--- src/rtl/mem_arbiter_pkg.sv ---
// Shared types and defaults for the memory arbiter.
//   arb_state_e : IDLE / BUSY / RESP transaction phases
//   arb_src_e   : which cache owns the current transaction
//   ARB_ADDR_BITS, ARB_LINE_BITS : default address and line widths
package mem_arbiter_pkg;

  localparam int ARB_ADDR_BITS = 32;
  localparam int ARB_LINE_BITS = 128;

  typedef enum logic [1:0] {
    IDLE = 2'd0,
    BUSY = 2'd1,
    RESP = 2'd2
  } arb_state_e;

  typedef enum logic {
    ARB_IC = 1'b0,
    ARB_DC = 1'b1
  } arb_src_e;

endpackage

--- src/rtl/mem_arbiter_if.sv ---
// Main-memory port bundle between the arbiter and the memory.
//   master : arbiter side (drives request, write enable, address, write data)
//   slave  : memory side  (drives completion pulse and read line)
interface mem_arbiter_if
  import mem_arbiter_pkg::*;
#(
  parameter int ADDR_BITS = ARB_ADDR_BITS,
  parameter int LINE_BITS = ARB_LINE_BITS
) ();

  logic                 mem_req_out;
  logic                 mem_we_out;
  logic [ADDR_BITS-1:0] mem_addr_out;
  logic [LINE_BITS-1:0] mem_wdata_out;
  logic                 mem_valid_in;
  logic [LINE_BITS-1:0] mem_rdata_in;

  modport master (
    output mem_req_out, mem_we_out, mem_addr_out, mem_wdata_out,
    input  mem_valid_in, mem_rdata_in
  );

  modport slave (
    input  mem_req_out, mem_we_out, mem_addr_out, mem_wdata_out,
    output mem_valid_in, mem_rdata_in
  );

endinterface

--- src/rtl/mem_arbiter.sv ---
// Shares the single main-memory port between icache fills and dcache
// fills/writebacks. One transaction in flight; every transfer is a full line.
// Default arbitration: dcache priority with a starvation guard for icache.
// Define MEM_ARB_RR_EN for round-robin arbitration instead (STARVE_LIMIT unused).
//
// Ports:
//   clk, rst_n                  clock, asynchronous active-low reset
//   ic_req_in / ic_addr_in      icache fill request, held until ic_ready_out
//   ic_ready_out / ic_rdata_out one-cycle completion pulse and fill line
//   dc_req_in / dc_we_in        dcache request, 1 = writeback, 0 = fill
//   dc_addr_in / dc_wdata_in    dcache line address and dirty line
//   dc_ready_out / dc_rdata_out one-cycle completion pulse and fill line
//   mem                         memory port (master side of mem_arbiter_if)
//
// state | meaning
// IDLE  | pick a winner among pending requests and latch its transaction
// BUSY  | memory request held until mem_valid_in
// RESP  | winner's ready pulse, read line presented
module mem_arbiter
  import mem_arbiter_pkg::*;
#(
  parameter int ADDR_BITS    = ARB_ADDR_BITS,
  parameter int LINE_BITS    = ARB_LINE_BITS,
  parameter int STARVE_LIMIT = 4
) (
  input  logic                 clk,
  input  logic                 rst_n,
  input  logic                 ic_req_in,
  input  logic [ADDR_BITS-1:0] ic_addr_in,
  output logic                 ic_ready_out,
  output logic [LINE_BITS-1:0] ic_rdata_out,
  input  logic                 dc_req_in,
  input  logic                 dc_we_in,
  input  logic [ADDR_BITS-1:0] dc_addr_in,
  input  logic [LINE_BITS-1:0] dc_wdata_in,
  output logic                 dc_ready_out,
  output logic [LINE_BITS-1:0] dc_rdata_out,
  mem_arbiter_if.master        mem
);

  localparam int OFF_BITS = $clog2(LINE_BITS / 8);
  localparam logic [ADDR_BITS-1:0] ALIGN_MASK =
    {{(ADDR_BITS - OFF_BITS){1'b1}}, {OFF_BITS{1'b0}}};

  arb_state_e state;
  arb_src_e   src;
  logic       grant_ic;

`ifdef MEM_ARB_RR_EN
  // Requester that wins the next conflict: the one not served last.
  arb_src_e prio;

  always_comb begin
    grant_ic = ic_req_in && (!dc_req_in || prio == ARB_IC);
  end
`else
  localparam int CNT_BITS = $clog2(STARVE_LIMIT + 1);
  localparam logic [CNT_BITS-1:0] CNT_MAX = CNT_BITS'(STARVE_LIMIT);

  logic [CNT_BITS-1:0] starve_cnt;

  always_comb begin
    grant_ic = ic_req_in && (!dc_req_in || starve_cnt == CNT_MAX);
  end
`endif

  always_ff @(posedge clk or negedge rst_n) begin
    if (!rst_n) begin
      state             <= IDLE;
      src               <= ARB_DC;
      ic_ready_out      <= 1'b0;
      ic_rdata_out      <= '0;
      dc_ready_out      <= 1'b0;
      dc_rdata_out      <= '0;
      mem.mem_req_out   <= 1'b0;
      mem.mem_we_out    <= 1'b0;
      mem.mem_addr_out  <= '0;
      mem.mem_wdata_out <= '0;
`ifdef MEM_ARB_RR_EN
      prio              <= ARB_DC;
`else
      starve_cnt        <= '0;
`endif
    end else begin
      case (state)
        IDLE: begin
          if (ic_req_in || dc_req_in) begin
            src               <= grant_ic ? ARB_IC : ARB_DC;
            mem.mem_req_out   <= 1'b1;
            mem.mem_we_out    <= !grant_ic && dc_we_in;
            mem.mem_addr_out  <= (grant_ic ? ic_addr_in : dc_addr_in) & ALIGN_MASK;
            mem.mem_wdata_out <= grant_ic ? '0 : dc_wdata_in;
`ifdef MEM_ARB_RR_EN
            prio              <= grant_ic ? ARB_DC : ARB_IC;
`else
            // Count dcache wins that made a waiting icache wait longer.
            if (grant_ic) begin
              starve_cnt <= '0;
            end else if (ic_req_in && starve_cnt != CNT_MAX) begin
              starve_cnt <= starve_cnt + 1'b1;
            end
`endif
            state             <= BUSY;
          end
        end
        BUSY: begin
          if (mem.mem_valid_in) begin
            mem.mem_req_out <= 1'b0;
            mem.mem_we_out  <= 1'b0;
            if (src == ARB_IC) begin
              ic_ready_out <= 1'b1;
              ic_rdata_out <= mem.mem_rdata_in;
            end else begin
              dc_ready_out <= 1'b1;
              // A writeback returns no line; keep the last fill visible.
              if (!mem.mem_we_out) begin
                dc_rdata_out <= mem.mem_rdata_in;
              end
            end
            state <= RESP;
          end
        end
        RESP: begin
          ic_ready_out <= 1'b0;
          dc_ready_out <= 1'b0;
          state        <= IDLE;
        end
        default: begin
          state <= IDLE;
        end
      endcase
    end
  end

endmodule

--- src/flat_wrapper.sv ---
// flat-port wrapper written by rule: the top's interface ports become plain ports
module mem_arbiter_flat import mem_arbiter_pkg::*;
#(
  parameter int ADDR_BITS    = ARB_ADDR_BITS,
  parameter int LINE_BITS    = ARB_LINE_BITS,
  parameter int STARVE_LIMIT = 4
)
  (clk, rst_n, ic_req_in, ic_addr_in, ic_ready_out, ic_rdata_out, dc_req_in, dc_we_in, dc_addr_in, dc_wdata_in, dc_ready_out, dc_rdata_out, mem_mem_req_out, mem_mem_we_out, mem_mem_addr_out, mem_mem_wdata_out, mem_mem_valid_in, mem_mem_rdata_in);
  mem_arbiter_if #(.ADDR_BITS(ADDR_BITS), .LINE_BITS(LINE_BITS)) mem_i ();
  input  logic clk;
  input  logic rst_n;
  input  logic ic_req_in;
  input  logic [ADDR_BITS-1:0] ic_addr_in;
  output logic ic_ready_out;
  output logic [LINE_BITS-1:0] ic_rdata_out;
  input  logic dc_req_in;
  input  logic dc_we_in;
  input  logic [ADDR_BITS-1:0] dc_addr_in;
  input  logic [LINE_BITS-1:0] dc_wdata_in;
  output logic dc_ready_out;
  output logic [LINE_BITS-1:0] dc_rdata_out;
  output wire logic [$bits(mem_i.mem_req_out)-1:0] mem_mem_req_out;
  output wire logic [$bits(mem_i.mem_we_out)-1:0] mem_mem_we_out;
  output wire logic [$bits(mem_i.mem_addr_out)-1:0] mem_mem_addr_out;
  output wire logic [$bits(mem_i.mem_wdata_out)-1:0] mem_mem_wdata_out;
  input wire logic [$bits(mem_i.mem_valid_in)-1:0] mem_mem_valid_in;
  input wire logic [$bits(mem_i.mem_rdata_in)-1:0] mem_mem_rdata_in;
  assign mem_mem_req_out = mem_i.mem_req_out;
  assign mem_mem_we_out = mem_i.mem_we_out;
  assign mem_mem_addr_out = mem_i.mem_addr_out;
  assign mem_mem_wdata_out = mem_i.mem_wdata_out;
  assign mem_i.mem_valid_in = mem_mem_valid_in;
  assign mem_i.mem_rdata_in = mem_mem_rdata_in;
  mem_arbiter #(.ADDR_BITS(ADDR_BITS), .LINE_BITS(LINE_BITS), .STARVE_LIMIT(STARVE_LIMIT)) u_core (.clk(clk), .rst_n(rst_n), .ic_req_in(ic_req_in), .ic_addr_in(ic_addr_in), .ic_ready_out(ic_ready_out), .ic_rdata_out(ic_rdata_out), .dc_req_in(dc_req_in), .dc_we_in(dc_we_in), .dc_addr_in(dc_addr_in), .dc_wdata_in(dc_wdata_in), .dc_ready_out(dc_ready_out), .dc_rdata_out(dc_rdata_out), .mem(mem_i));
endmodule
--- config.mk ---
export PLATFORM = asap7
export DESIGN_NAME = mem_arbiter_flat
export DESIGN_NICKNAME = d
export VERILOG_FILES = /design/src/rtl/mem_arbiter_pkg.sv /design/src/rtl/mem_arbiter_if.sv /design/src/rtl/mem_arbiter.sv /design/src/flat_wrapper.sv
export SDC_FILE = /design/constraint.sdc
export NUM_CORES = 1
export LEC_CHECK = 0
export BUFFER_PORTS_ARGS = -buffer_cell BUFx2_ASAP7_75t_R
export CORE_ASPECT_RATIO = 1.25
export CORE_MARGIN = 1
export CORE_UTILIZATION = 35
export CORNER = BC
export DETAILED_ROUTE_END_ITERATION = 10
export HOLD_SLACK_MARGIN = 15.0
export PLACE_DENSITY = 0.6
export SYNTH_ARGS = -nofsm -noshare
export SYNTH_HDL_FRONTEND = slang
export SYNTH_SLANG_ARGS = --single-unit
--- constraint.sdc ---
# times in ps, capacitances in fF
create_clock -name clk -period 410 [get_ports clk]
set_input_delay 82 -clock clk [delete_from_list [all_inputs] [get_ports clk]]
set_output_delay 82 -clock clk [all_outputs]
set_load 2 [all_outputs]
==> run_results.csv, run 1 <==
group,metric,value,unit
detailed_routing,drt_iter0_drc,497,
synth,synthTopCellsByArea,"DFFASRHQNx1 (58%), AND2x2 (8.1%), AO21x1 (8.1%)",
setup_path,worst-path-buf-inv,2,
setup_path,end_kind,"flop",
floorplanning,start_util,35.3,%
layout,fillers,4097,
sta,fin_setup_tns,0,ps
synth,yosysWarnings,1,
layout,regArea,160,sq um
sta,worst_pin_slew,199,ps
grt,grt_max_degree,84,
place,place_area,350,sq um
sta,clock.fmax,3520,MHz
synth,async_flop_share,100,%
clocking,cts_max_level,1,
synth,yosysUniqueCellTypes,31,
place,globalplace.congestion,0.592,
synth,syn_inst,1891,
clocking,clock-root-buffer,"BUFx8",
layout,multi_input_area,86.1,sq um
clocking,postCtsSetupBuffers,0,
power_and_ir_drop,internal_power,4740,uW
detailed_routing,first_pass_iters,4,
power_and_ir_drop,power_density,20600,nW/um^2
power_and_ir_drop,pwr-share-comb,47.8,%
layout,area_growth,29.2,%
clocking,cts_buffer_depth,3,
place,dpl.cell_count,3244,
setup_path,critical_path.slowest_cell,"DFFASRHQNx1",
clocking,cts.sinks,422,
setup_path,r2r_cells,5,
layout,finalNonFillerCells,3283,
power_and_ir_drop,netSwitchingFraction,36.1,%
grt,grt_pass1_wl,12100,um
setup_path,worstSetupStartpointType,"flop",
power_and_ir_drop,switchingPower,2680,uW
setup_path,worstPathArrival,339,ps
detailed_routing,ant_nets,0,
detailed_routing,routed_via_density,6.56,
power_and_ir_drop,power.leakage,0.157,uW
grt,grt_usage,10.6,%
clocking,cts.clk_slew.worst_paths,16,ps
synth,syn_area_per_cell,0.147,sq um
synth,yosysSeqAreaShare,57.5,%
clocking,insertion_delay,77,ps
setup_path,cp_slowest_stage_delay,64,ps
run_status,status,"finished, final reports clean",
sta,min_period,284,ps
power_and_ir_drop,power_frac_clock,15.3,%
setup_path,regToRegStartpoint,"u_core.src",
detailed_routing,postRouteWirelength,8340,um
sta,finalHoldViolCount,0,
setup_path,path_cells,"INVx1, AND5x2, BUFx3, AND2x2, AO21x1",
sta,rsz0062_at_grt,"false",
synth,synth_ff_type,"DFFASRHQNx1",
synth,synth-seq-cells,422,
worst_hold_path,min_path_type,"in -> async",
power_and_ir_drop,ir_worst_vdd,0.00569,V
grt,grt_remaining_overflow,0,
floorplanning,die_w,27.2,um
grt,use_m3,18.5,%
setup_path,crit_required,465,ps
grt,gr-max-usage-layer,"M2",
clocking,cts_made_buffers,22,
setup_path,crit_fanout,49,
detailed_routing,routed-via-count,21500,
grt,first_global_vias,19500,
setup_path,cp_top_family,"simple AND/OR/NAND/NOR gates",
floorplanning,coreArea,788,sq um
setup_path,r2r_end,"u_core.dc_rdata_out[41]",
place,hpwlAfterDp,6280,um
synth,synth_top_area_share,57.5,%
clocking,cts_tree,"done",
grt,m2_usage,24.5,%
run,maxCapViolCount,0,
sta,maxSlewViolCount,0,
layout,insertedDiodeCount,0,
sta,setup_violations,0,
detailed_routing,wire_per_inst,2.54,um
synth,synth_area_leader_cell,"DFFASRHQNx1",
sta,relSlewSlack,37.7,%
sta,finalClockSkew,11.5,ps
detailed_routing,drc_errors,0,
layout,design_area,359,sq um
layout,num-nets-final,3305,
grt,grtUsagem4,7.26,%
synth,synth_area,278,sq um
layout,final_layout_size_suffix_gt1_share,38.7,%
floorplanning,row_count,116,
power_and_ir_drop,pwr-share-seq,37.0,%
floorplanning,die_h,33.5,um
floorplanning,die_area,912,sq um
setup_path,criticalPathCategory,"reg -> reg",
sta,finalCritPeriodShare,69.3,%
floorplanning,ioPinCount,746,
place,io_buffer_count,733,
setup_path,r2r_slack,126,ps
-- synthesized netlist by cell type, types with 2 or more instances --
library cell	instances
NAND2x1	4
OA22x2	28
AND2x2	258
OAI21x1	2
AND4x1	3
AO22x1	105
BUFx4f	7
INVx1	453
BUFx3	26
BUFx6f	25
OA21x2	3
AO21x1	257
AO22x2	24
DFFASRHQNx1	422
AND3x1	130
BUFx2	71
NOR2x1	29
AO21x2	31
-- sequential cells by signal, indices dropped and copies added (netlist names), 2 cells and up --
name and count:
u_core.mem.mem_wdata_out 128, u_core.dc_rdata_out 128, u_core.ic_rdata_out 128, u_core.state 2
u_core.mem.mem_addr_out 28, u_core.starve_cnt 3
-- kinds of logic after synthesis --
logic type	count (synthesis)	synth area share (%)
other	2	0.0315
buffers and inverters	584	11.5
AO/OA/AOI/OAI	453	17.2
AND/OR/NAND/NOR	429	13.6
XOR/XNOR	1	0.0577
flip-flops	422	57.5
-- cell usage in the layout, fill, tap and decap left out, types with 2 or more instances in the layout --
master       instances
BUFx2              739
INVx1              453
AND4x1               3
AO22x2              24
BUFx16f             20
TIELOx1              4
BUFx8                5
NOR2x1              29
BUFx12               5
TIEHIx1            422
DFFASRHQNx1        422
AO21x2              31
AND3x1             129
BUFx3               23
NAND2x1              4
AO21x1             257
INVx3                2
OA21x2               3
BUFx6f              12
OAI21x1              2
AO22x1             105
OA22x2              28
AND2x2             258
-- stage by stage --
| stage | util (%) | hold slack (ps) | setup WS, ps | power (uW) |
|---|---|---|---|---|
| detailed placement | 44.5 | 38.9 | 117 | 6320 |
| CTS | 45.6 | 16.1 | 134 | 7450 |
| global placement | 44.5 | 38.5 | 120 | 6300 |
| floorplan | - | 37.1 | 208 | 5160 |
| finish | 45.6 | 23.7 | 126 | 7420 |
| global route | 45.6 | 20.5 | 122 | 7680 |
-- per-layer routing --
| layer | routed length [um] | share of wire, % |
|---|---|---|
| M7 | 0 | 0 |
| M6 | 4 | 0.048 |
| M5 | 343 | 4.1 |
| M4 | 1490 | 18 |
| M3 | 3460 | 41 |
| M2 | 3040 | 36 |
-- what timing repair did --
item,CTS,global route
endpoints found under the hold margin,30,0
gates resized for setup,0,0
hold buffers,2,0
-- power groups by stage --
stage	clock, uW	sequential [uW]	combinational [uW]
after global routing	1190	2770	3710
after CTS	1150	2750	3560
after floorplan	0	2750	2410
after detailed placement	0	2780	3540
after global placement	0	2770	3520
final	1130	2740	3540
-- how the worst max path moves through the flow --
stage               cells past startpoint  slack [ps]                           end              from
finish                                  5         126       u_core.dc_rdata_out[41]        u_core.src
global route                            3         122      u_core.dc_rdata_out[112]        u_core.src
CTS                                     5         134       u_core.dc_rdata_out[41]        u_core.src
detailed placement                      5         117       u_core.dc_rdata_out[51]  mem_mem_valid_in
global placement                        5         120       u_core.dc_rdata_out[92]  mem_mem_valid_in
floorplan                               6         208  u_core.mem.mem_wdata_out[69]         ic_req_in
-- layout make-up --
class | count | area share [%]
Inverter | 454 | 5.53
Sequential cell | 422 | 44.5
Clock inverter | 3 | 0.0649
Multi-Input combinational cell | 883 | 24.0
Clock buffer | 34 | 2.41
Tap cell | 291 | 2.36
Timing Repair Buffer | 770 | 16.0
Tie cell | 426 | 5.18
(Power assumes the default switching activity.)
==> inputs of run 2 (changes only) <==
- ABC_AREA: default -> 1
- PLACE_DENSITY: 0.6 -> 0.59
- clock period: 410 -> 270 ps (I/O delays scaled with it)
==> run 2 against run 1 <==
- clock skew fell by 1.3 ps
- area after synthesis rose by 9.8%
- synthesized cell count rose by 13%
==> run_results.csv, run 2 <==
group,metric,value,unit
sta,setup_violations,0,
synth,yosysSeqAreaShare,52.4,%
clocking,postCtsSetupBuffers,0,
detailed_routing,ant_nets,0,
synth,syn_area_per_cell,0.143,sq um
sta,finalClockSkew,10.2,ps
setup_path,end_kind,"flop",
floorplanning,start_util,35.4,%
run,maxCapViolCount,0,
detailed_routing,m4_length,1590,um
detailed_routing,wl_m2,3160,um
synth,synth_area_leader_cell,"DFFASRHQNx1",
synth,synth_top_area_share,52.4,%
detailed_routing,routed-via-count,26100,
synth,yosysWarnings,1,
setup_path,crit_required,330,ps
clocking,cts_tree,"done",
clocking,cts.sinks,422,
synth,yosysMostFrequentCell,"INVx1",
layout,num-nets-final,4471,
detailed_routing,first_pass_iters,4,
synth,synth_ff_type,"DFFASRHQNx1",
detailed_routing,m3_length,4110,um
clocking,clock-root-buffer,"BUFx8",
grt,grt_pass1_wl,13500,um
grt,grt_remaining_overflow,0,
clocking,insertion_delay,74,ps
setup_path,r2r_cells,7,
sta,relSlewSlack,40.3,%
grt,first_global_vias,23400,
setup_path,worstPathArrival,304,ps
clocking,cts_made_buffers,23,
synth,synth_area,305,sq um
clocking,cts_buffer_depth,3,
grt,grt_usage,10.7,%
sta,finalCritPeriodShare,90.7,%
sta,worst_pin_slew,191,ps
synth,yosysUniqueCellTypes,23,
setup_path,cp_top_family,"flip-flops",
floorplanning,row_count,121,
power_and_ir_drop,power.leakage,0.219,uW
setup_path,path_cells,"NAND2x1, AO21x2, INVx2, NAND2x2, BUFx6f, OAI21x1, BUFx2",
floorplanning,die_area,995,sq um
layout,reg_top3,"u_core.dc_rdata_out: 128 flops, u_core.ic_rdata_out: 128 flops, u_core.mem.mem_wdata_out: 128 flops",
sta,fin_ws,25.2,ps
detailed_routing,drt_iter0_drc,376,
sta,min_period,245,ps
floorplanning,ioPinCount,746,
place,globalplace.congestion,0.616,
place,hpwlAfterDp,6630,um
synth,synthTopCellsByArea,"DFFASRHQNx1 (52%), NAND2x1 (16%), OAI21x1 (12%)",
floorplanning,coreArea,861,sq um
power_and_ir_drop,ir_worst_vdd,0.0140,V
setup_path,cp.depth,7,
setup_path,cp_slowest_stage_delay,54,ps
sta,maxSlewViolCount,0,
place,dpl_worst_slack,41.9,ps
layout,final_util,53.2,%
place,place_area,384,sq um
setup_path,worst-path-buf-inv,3,
layout,insertedDiodeCount,0,
worst_hold_path,whs_path_depth,4,
floorplanning,die_w,28.4,um
setup_path,criticalPathCategory,"reg -> reg",
worst_hold_path,min_path_type,"in -> reg",
clocking,cts_max_level,1,
layout,design_area,458,sq um
synth,async_flop_share,100,%
setup_path,crit_fanout,47,
setup_path,worstSetupStartpointType,"flop",
synth,synth_commonest_cells,"INVx1 (551), NAND2x1 (547), DFFASRHQNx1 (422)",
synth,syn_inst,2136,
detailed_routing,wire_per_inst,2.07,um
synth,synth-seq-cells,422,
layout,area_growth,50.0,%
sta,finalHoldViolCount,0,
grt,grt_max_degree,53,
power_and_ir_drop,power_density,27900,nW/um^2
layout,layout_commonest_cell,"BUFx2",
clocking,cts.clk_slew.worst_paths,16,ps
place,io_buffer_count,733,
setup_path,critical_path.slowest_cell,"DFFASRHQNx1",
run_status,status,"finished, final reports clean",
sta,fin_setup_tns,0,ps
layout,layout_common_cells,"BUFx2 (1,613), INVx1 (551), NAND2x1 (545)",
detailed_routing,drc_errors,0,
sta,rsz0062_at_grt,"false",
layout,final_layout_size_suffix_gt1_share,41.7,%
floorplanning,die_h,35.0,um
sta,clock.fmax,4080,MHz
detailed_routing,routed_via_density,5.85,
detailed_routing,postRouteWirelength,9230,um
power_and_ir_drop,power,12800,uW
==> run 2: changes by cell type in the layout (fill, tap and decap cells not counted), moves of 128 or more <==
cell | previous run | this run
AND2x2 | 258 | 2
AND3x1 | 129 | 1
AO21x1 | 257 | 4
BUFx2 | 739 | 1613
NAND2x1 | 4 | 545
NAND3x1 | 0 | 128
OAI21x1 | 2 | 315
==> run 2: cell families (layout without fill, tap and decap cells) <==
family / count (synthesis) / after routing / share of synthesized area, %
AO/OA/AOI/OAI: 350 / 350 / 13.4
AND/OR/NAND/NOR: 687 / 687 / 22.8
flip-flops: 422 / 422 / 52.4
other: 2 / 426 / 0.0287
buffers and inverters: 673 / 2273 / 11.3
XOR/XNOR: 2 / 2 / 0.105
==> run 2: what timing repair did <==
action | in CTS | in global routing
hold endpoints to repair | 468 | 141
gates resized for setup | 0 | 0
hold buffers | 719 | 160
setup endpoints to repair | 0 | 0
==> run 2: routing by layer <==
metal / up-vias / GRT usage (%) / part of all wire [%]
M1: 9820 / - / -
M2: 14100 / 24.2 / 34
M3: 1873 / 19.7 / 44
M4: 292 / 6.74 / 17
M5: 6 / 2.78 / 3.9
M6: 2 / 0 / 0
M7: - / 0 / 0.043
==> run 2: area by class of cell <==
| cell class | instances | area (sq um) |
|---|---|---|
| Sequential cell | 422 | 160 |
| Tap cell | 303 | 8.84 |
| Tie cell | 426 | 18.6 |
| Fill cell | 4559 | 403 |
| Timing Repair Buffer | 1680 | 125 |
| Clock inverter | 3 | 0.248 |
| Multi-Input combinational cell | 1039 | 111 |
| Inverter | 553 | 24.2 |
| Clock buffer | 37 | 9.65 |
==> run 2: path summary, 6_finish.rpt <==
check,start,to,slack (ps)
worst max register to register,u_core.state[0],u_core.mem.mem_wdata_out[14],25
worst min-delay path,mem_mem_rdata_in[79],u_core.dc_rdata_out[79],18
max in group asynchronous,rst_n,u_core.ic_rdata_out[16],147
worst min register to register,u_core.ic_rdata_out[102],u_core.ic_rdata_out[102],38
min in group asynchronous,rst_n,u_core.ic_rdata_out[24],29
worst max-delay path,u_core.state[0],u_core.mem.mem_wdata_out[14],25
==> run 2: tightest hold or removal path, cell delays in order <==
cell,delay (ps)
BUFx2,11
BUFx2,14
NAND3x1,15
NAND2x1,8
==> run 2: per-stage QoR <==
step | hold slack [ps] | instances
detailed placement | 38.0 | 3544
CTS | -7.66 | 4303
global route | 15.0 | 4463
finish | 18.3 | 4463
global placement | 37.8 | 3544
floorplan | 28.2 | 2560
==> run 2: report_power, final <==
part           internal, uW  total [uW]  leakage, uW  switching, uW
Combinational          2590        6530        0.162           3940
Sequential             3850        4370       0.0478            526
Clock                  1010        1850      0.00968            843
Total                  7450       12800        0.219           5310
==> inputs of run 3 (changes only) <==
- ABC_AREA: 1 -> 0
- PLACE_DENSITY: 0.59 -> 0.6
==> run 3 against run 2 <==
- worst setup slack improved by 13 ps
- via count fell by 7.1%
- non-clock buffer count fell by 318
- critical path depth fell by 2
==> run_results.csv, run 3 (same netlist as run 1, synthesis figures left out) <==
group,metric,value,unit
power_and_ir_drop,ir_worst_vdd,0.00725,V
grt,first_global_vias,22800,
layout,design_area,404,sq um
setup_path,worstSetupStartpointType,"flop",
layout,finalNonFillerCells,3877,
layout,final_util,51.2,%
layout,insertedDiodeCount,0,
run_status,status,"finished, final reports clean",
place,hpwlAfterDp,6320,um
sta,clock.fmax,4310,MHz
power_and_ir_drop,netSwitchingFraction,36.2,%
detailed_routing,first_pass_iters,4,
sta,fin_setup_tns,0,ps
floorplanning,ioPinCount,746,
layout,reg_top3,"u_core.dc_rdata_out: 128 flops, u_core.ic_rdata_out: 128 flops, u_core.mem.mem_wdata_out: 128 flops",
sta,finalHoldViolCount,0,
sta,maxSlewViolCount,0,
detailed_routing,routed_via_density,6.26,
clocking,cts_tree,"done",
clocking,cts.clk_slew.worst_paths,15,ps
clocking,cts_buffer_depth,3,
setup_path,criticalPathCategory,"reg -> reg",
layout,layout_common_cells,"BUFx2 (1,312), INVx1 (453), DFFASRHQNx1 (422), TIEHIx1 (422), AND2x2 (258)",
grt,grt_usage,11.1,%
setup_path,crit_required,327,ps
clocking,cts_made_buffers,22,
detailed_routing,drt_iter0_drc,537,
power_and_ir_drop,internal_power,7390,uW
place,dpl.cell_count,3260,
layout,final_layout_size_suffix_gt1_share,48.9,%
setup_path,crit_fanout,57,
place,dpl_worst_slack,50.8,ps
clocking,insertion_delay,72,ps
sta,worst_pin_slew,263,ps
place,place_area,353,sq um
clocking,cts_max_level,1,
detailed_routing,routed-via-count,24300,
sta,relSlewSlack,17.7,%
detailed_routing,wire_per_inst,2.24,um
power_and_ir_drop,power.leakage,0.185,uW
clocking,postCtsSetupBuffers,0,
place,io_buffer_count,733,
floorplanning,row_count,116,
layout,num-nets-final,3897,
sta,rsz0062_at_grt,"false",
detailed_routing,drc_errors,0,
power_and_ir_drop,pwr-share-seq,35.9,%
floorplanning,die_w,27.2,um
sta,min_period,232,ps
power_and_ir_drop,power_frac_clock,14.7,%
sta,setup_violations,0,
layout,area_growth,45.2,%
place,globalplace.congestion,0.596,
power_and_ir_drop,power_density,28700,nW/um^2
power_and_ir_drop,pwr-share-comb,49.4,%
clocking,clock-root-buffer,"BUFx8",
floorplanning,die_h,33.5,um
detailed_routing,ant_nets,0,
detailed_routing,postRouteWirelength,8680,um
floorplanning,coreArea,788,sq um
power_and_ir_drop,switchingPower,4190,uW
layout,fillers,3955,
clocking,cts.sinks,422,
floorplanning,start_util,35.3,%
floorplanning,die_area,912,sq um
sta,finalClockSkew,7.83,ps
sta,fin_ws,37.8,ps
run,maxCapViolCount,0,
layout,layout_commonest_cell,"BUFx2",
setup_path,end_kind,"flop",
grt,grt_remaining_overflow,0,
sta,finalCritPeriodShare,86.0,%
grt,grt_pass1_wl,12900,um
setup_path,worstPathArrival,289,ps
worst_hold_path,min_path_type,"in -> reg",
grt,grt_max_degree,80,
==> run 3: cell types whose count changed in the layout (fill, tap and decap cells not counted), sizes merged, moves of 128 or more <==
cell	delta
AO21	+283
AND2	+256
OAI21	-313
NAND3	-128
AO22	+129
AND3	+128
NAND2	-543
BUF	-325
==> run 3: critical path, cell delays in order (launching register included) <==
cell and delay [ps]:
DFFASRHQNx1 54, INVx1 15, AND3x4 27, NAND2x2 25, BUFx24 28, AO21x2 29
==> run 3: stage by stage <==
step	hold slack (ps)	total power, uW
after floorplan	28.2	7830
final	18.3	11600
after global routing	15.0	12000
after detailed placement	38.8	9620
after global placement	38.5	9590
after CTS	15.0	11600
==> run 3: area by class of cell <==
cell class                 instances  area, sq um  share of cell area (%)
sequential                       422          160                    39.6
timing repair buffer            1362          102                    25.2
tap                              291         8.49                    2.10
tie                              426         18.6                    4.62
clock buffer                      30         8.08                    2.00
clock inverter                     9        0.991                   0.246
inverter                         454         19.9                    4.92
multi-input combinational        883         86.1                    21.3
==> run 3: repair_timing <==
item                      4_1_cts  5_1_grt
resized for setup               0        0
hold endpoints to repair      464       18
hold buffers                  560       18
==> run 3: path summary, 6_finish.rpt <==
kind / from / to / slack [ps] / cells after the start
min reg2reg: u_core.ic_ready_out / u_core.ic_ready_out / 39 / 1
max reg2reg: u_core.state[0] / u_core.ic_rdata_out[124] / 38 / 5
max: u_core.state[0] / u_core.ic_rdata_out[124] / 38 / 5
min: mem_mem_rdata_in[115] / u_core.ic_rdata_out[115] / 18 / 4
min in group asynchronous: rst_n / u_core.dc_rdata_out[126] / 27 / 3
max in group asynchronous: rst_n / u_core.ic_rdata_out[16] / 107 / 4
==> run 3: power groups by stage <==
| stage | sequential [uW] | clock (uW) | combinational (uW) |
|---|---|---|---|
| finish | 4150 | 1700 | 5720 |
| global route | 4200 | 1790 | 5990 |
| CTS | 4160 | 1730 | 5710 |
| detailed placement | 4220 | 0 | 5410 |
| global placement | 4210 | 0 | 5380 |
| floorplan | 4170 | 0 | 3660 |
==> run 3: layer usage <==
metal	share of wire (%)	global-route usage [%]	wire length, um	vias to the layer above
M2	35	25.5	3050	13100
M1	-	-	-	8792
M4	18	6.50	1530	285
M6	0	0	0	0
M5	3.3	2.15	288	2
M3	44	20.9	3810	2094
M7	0	0	0	-
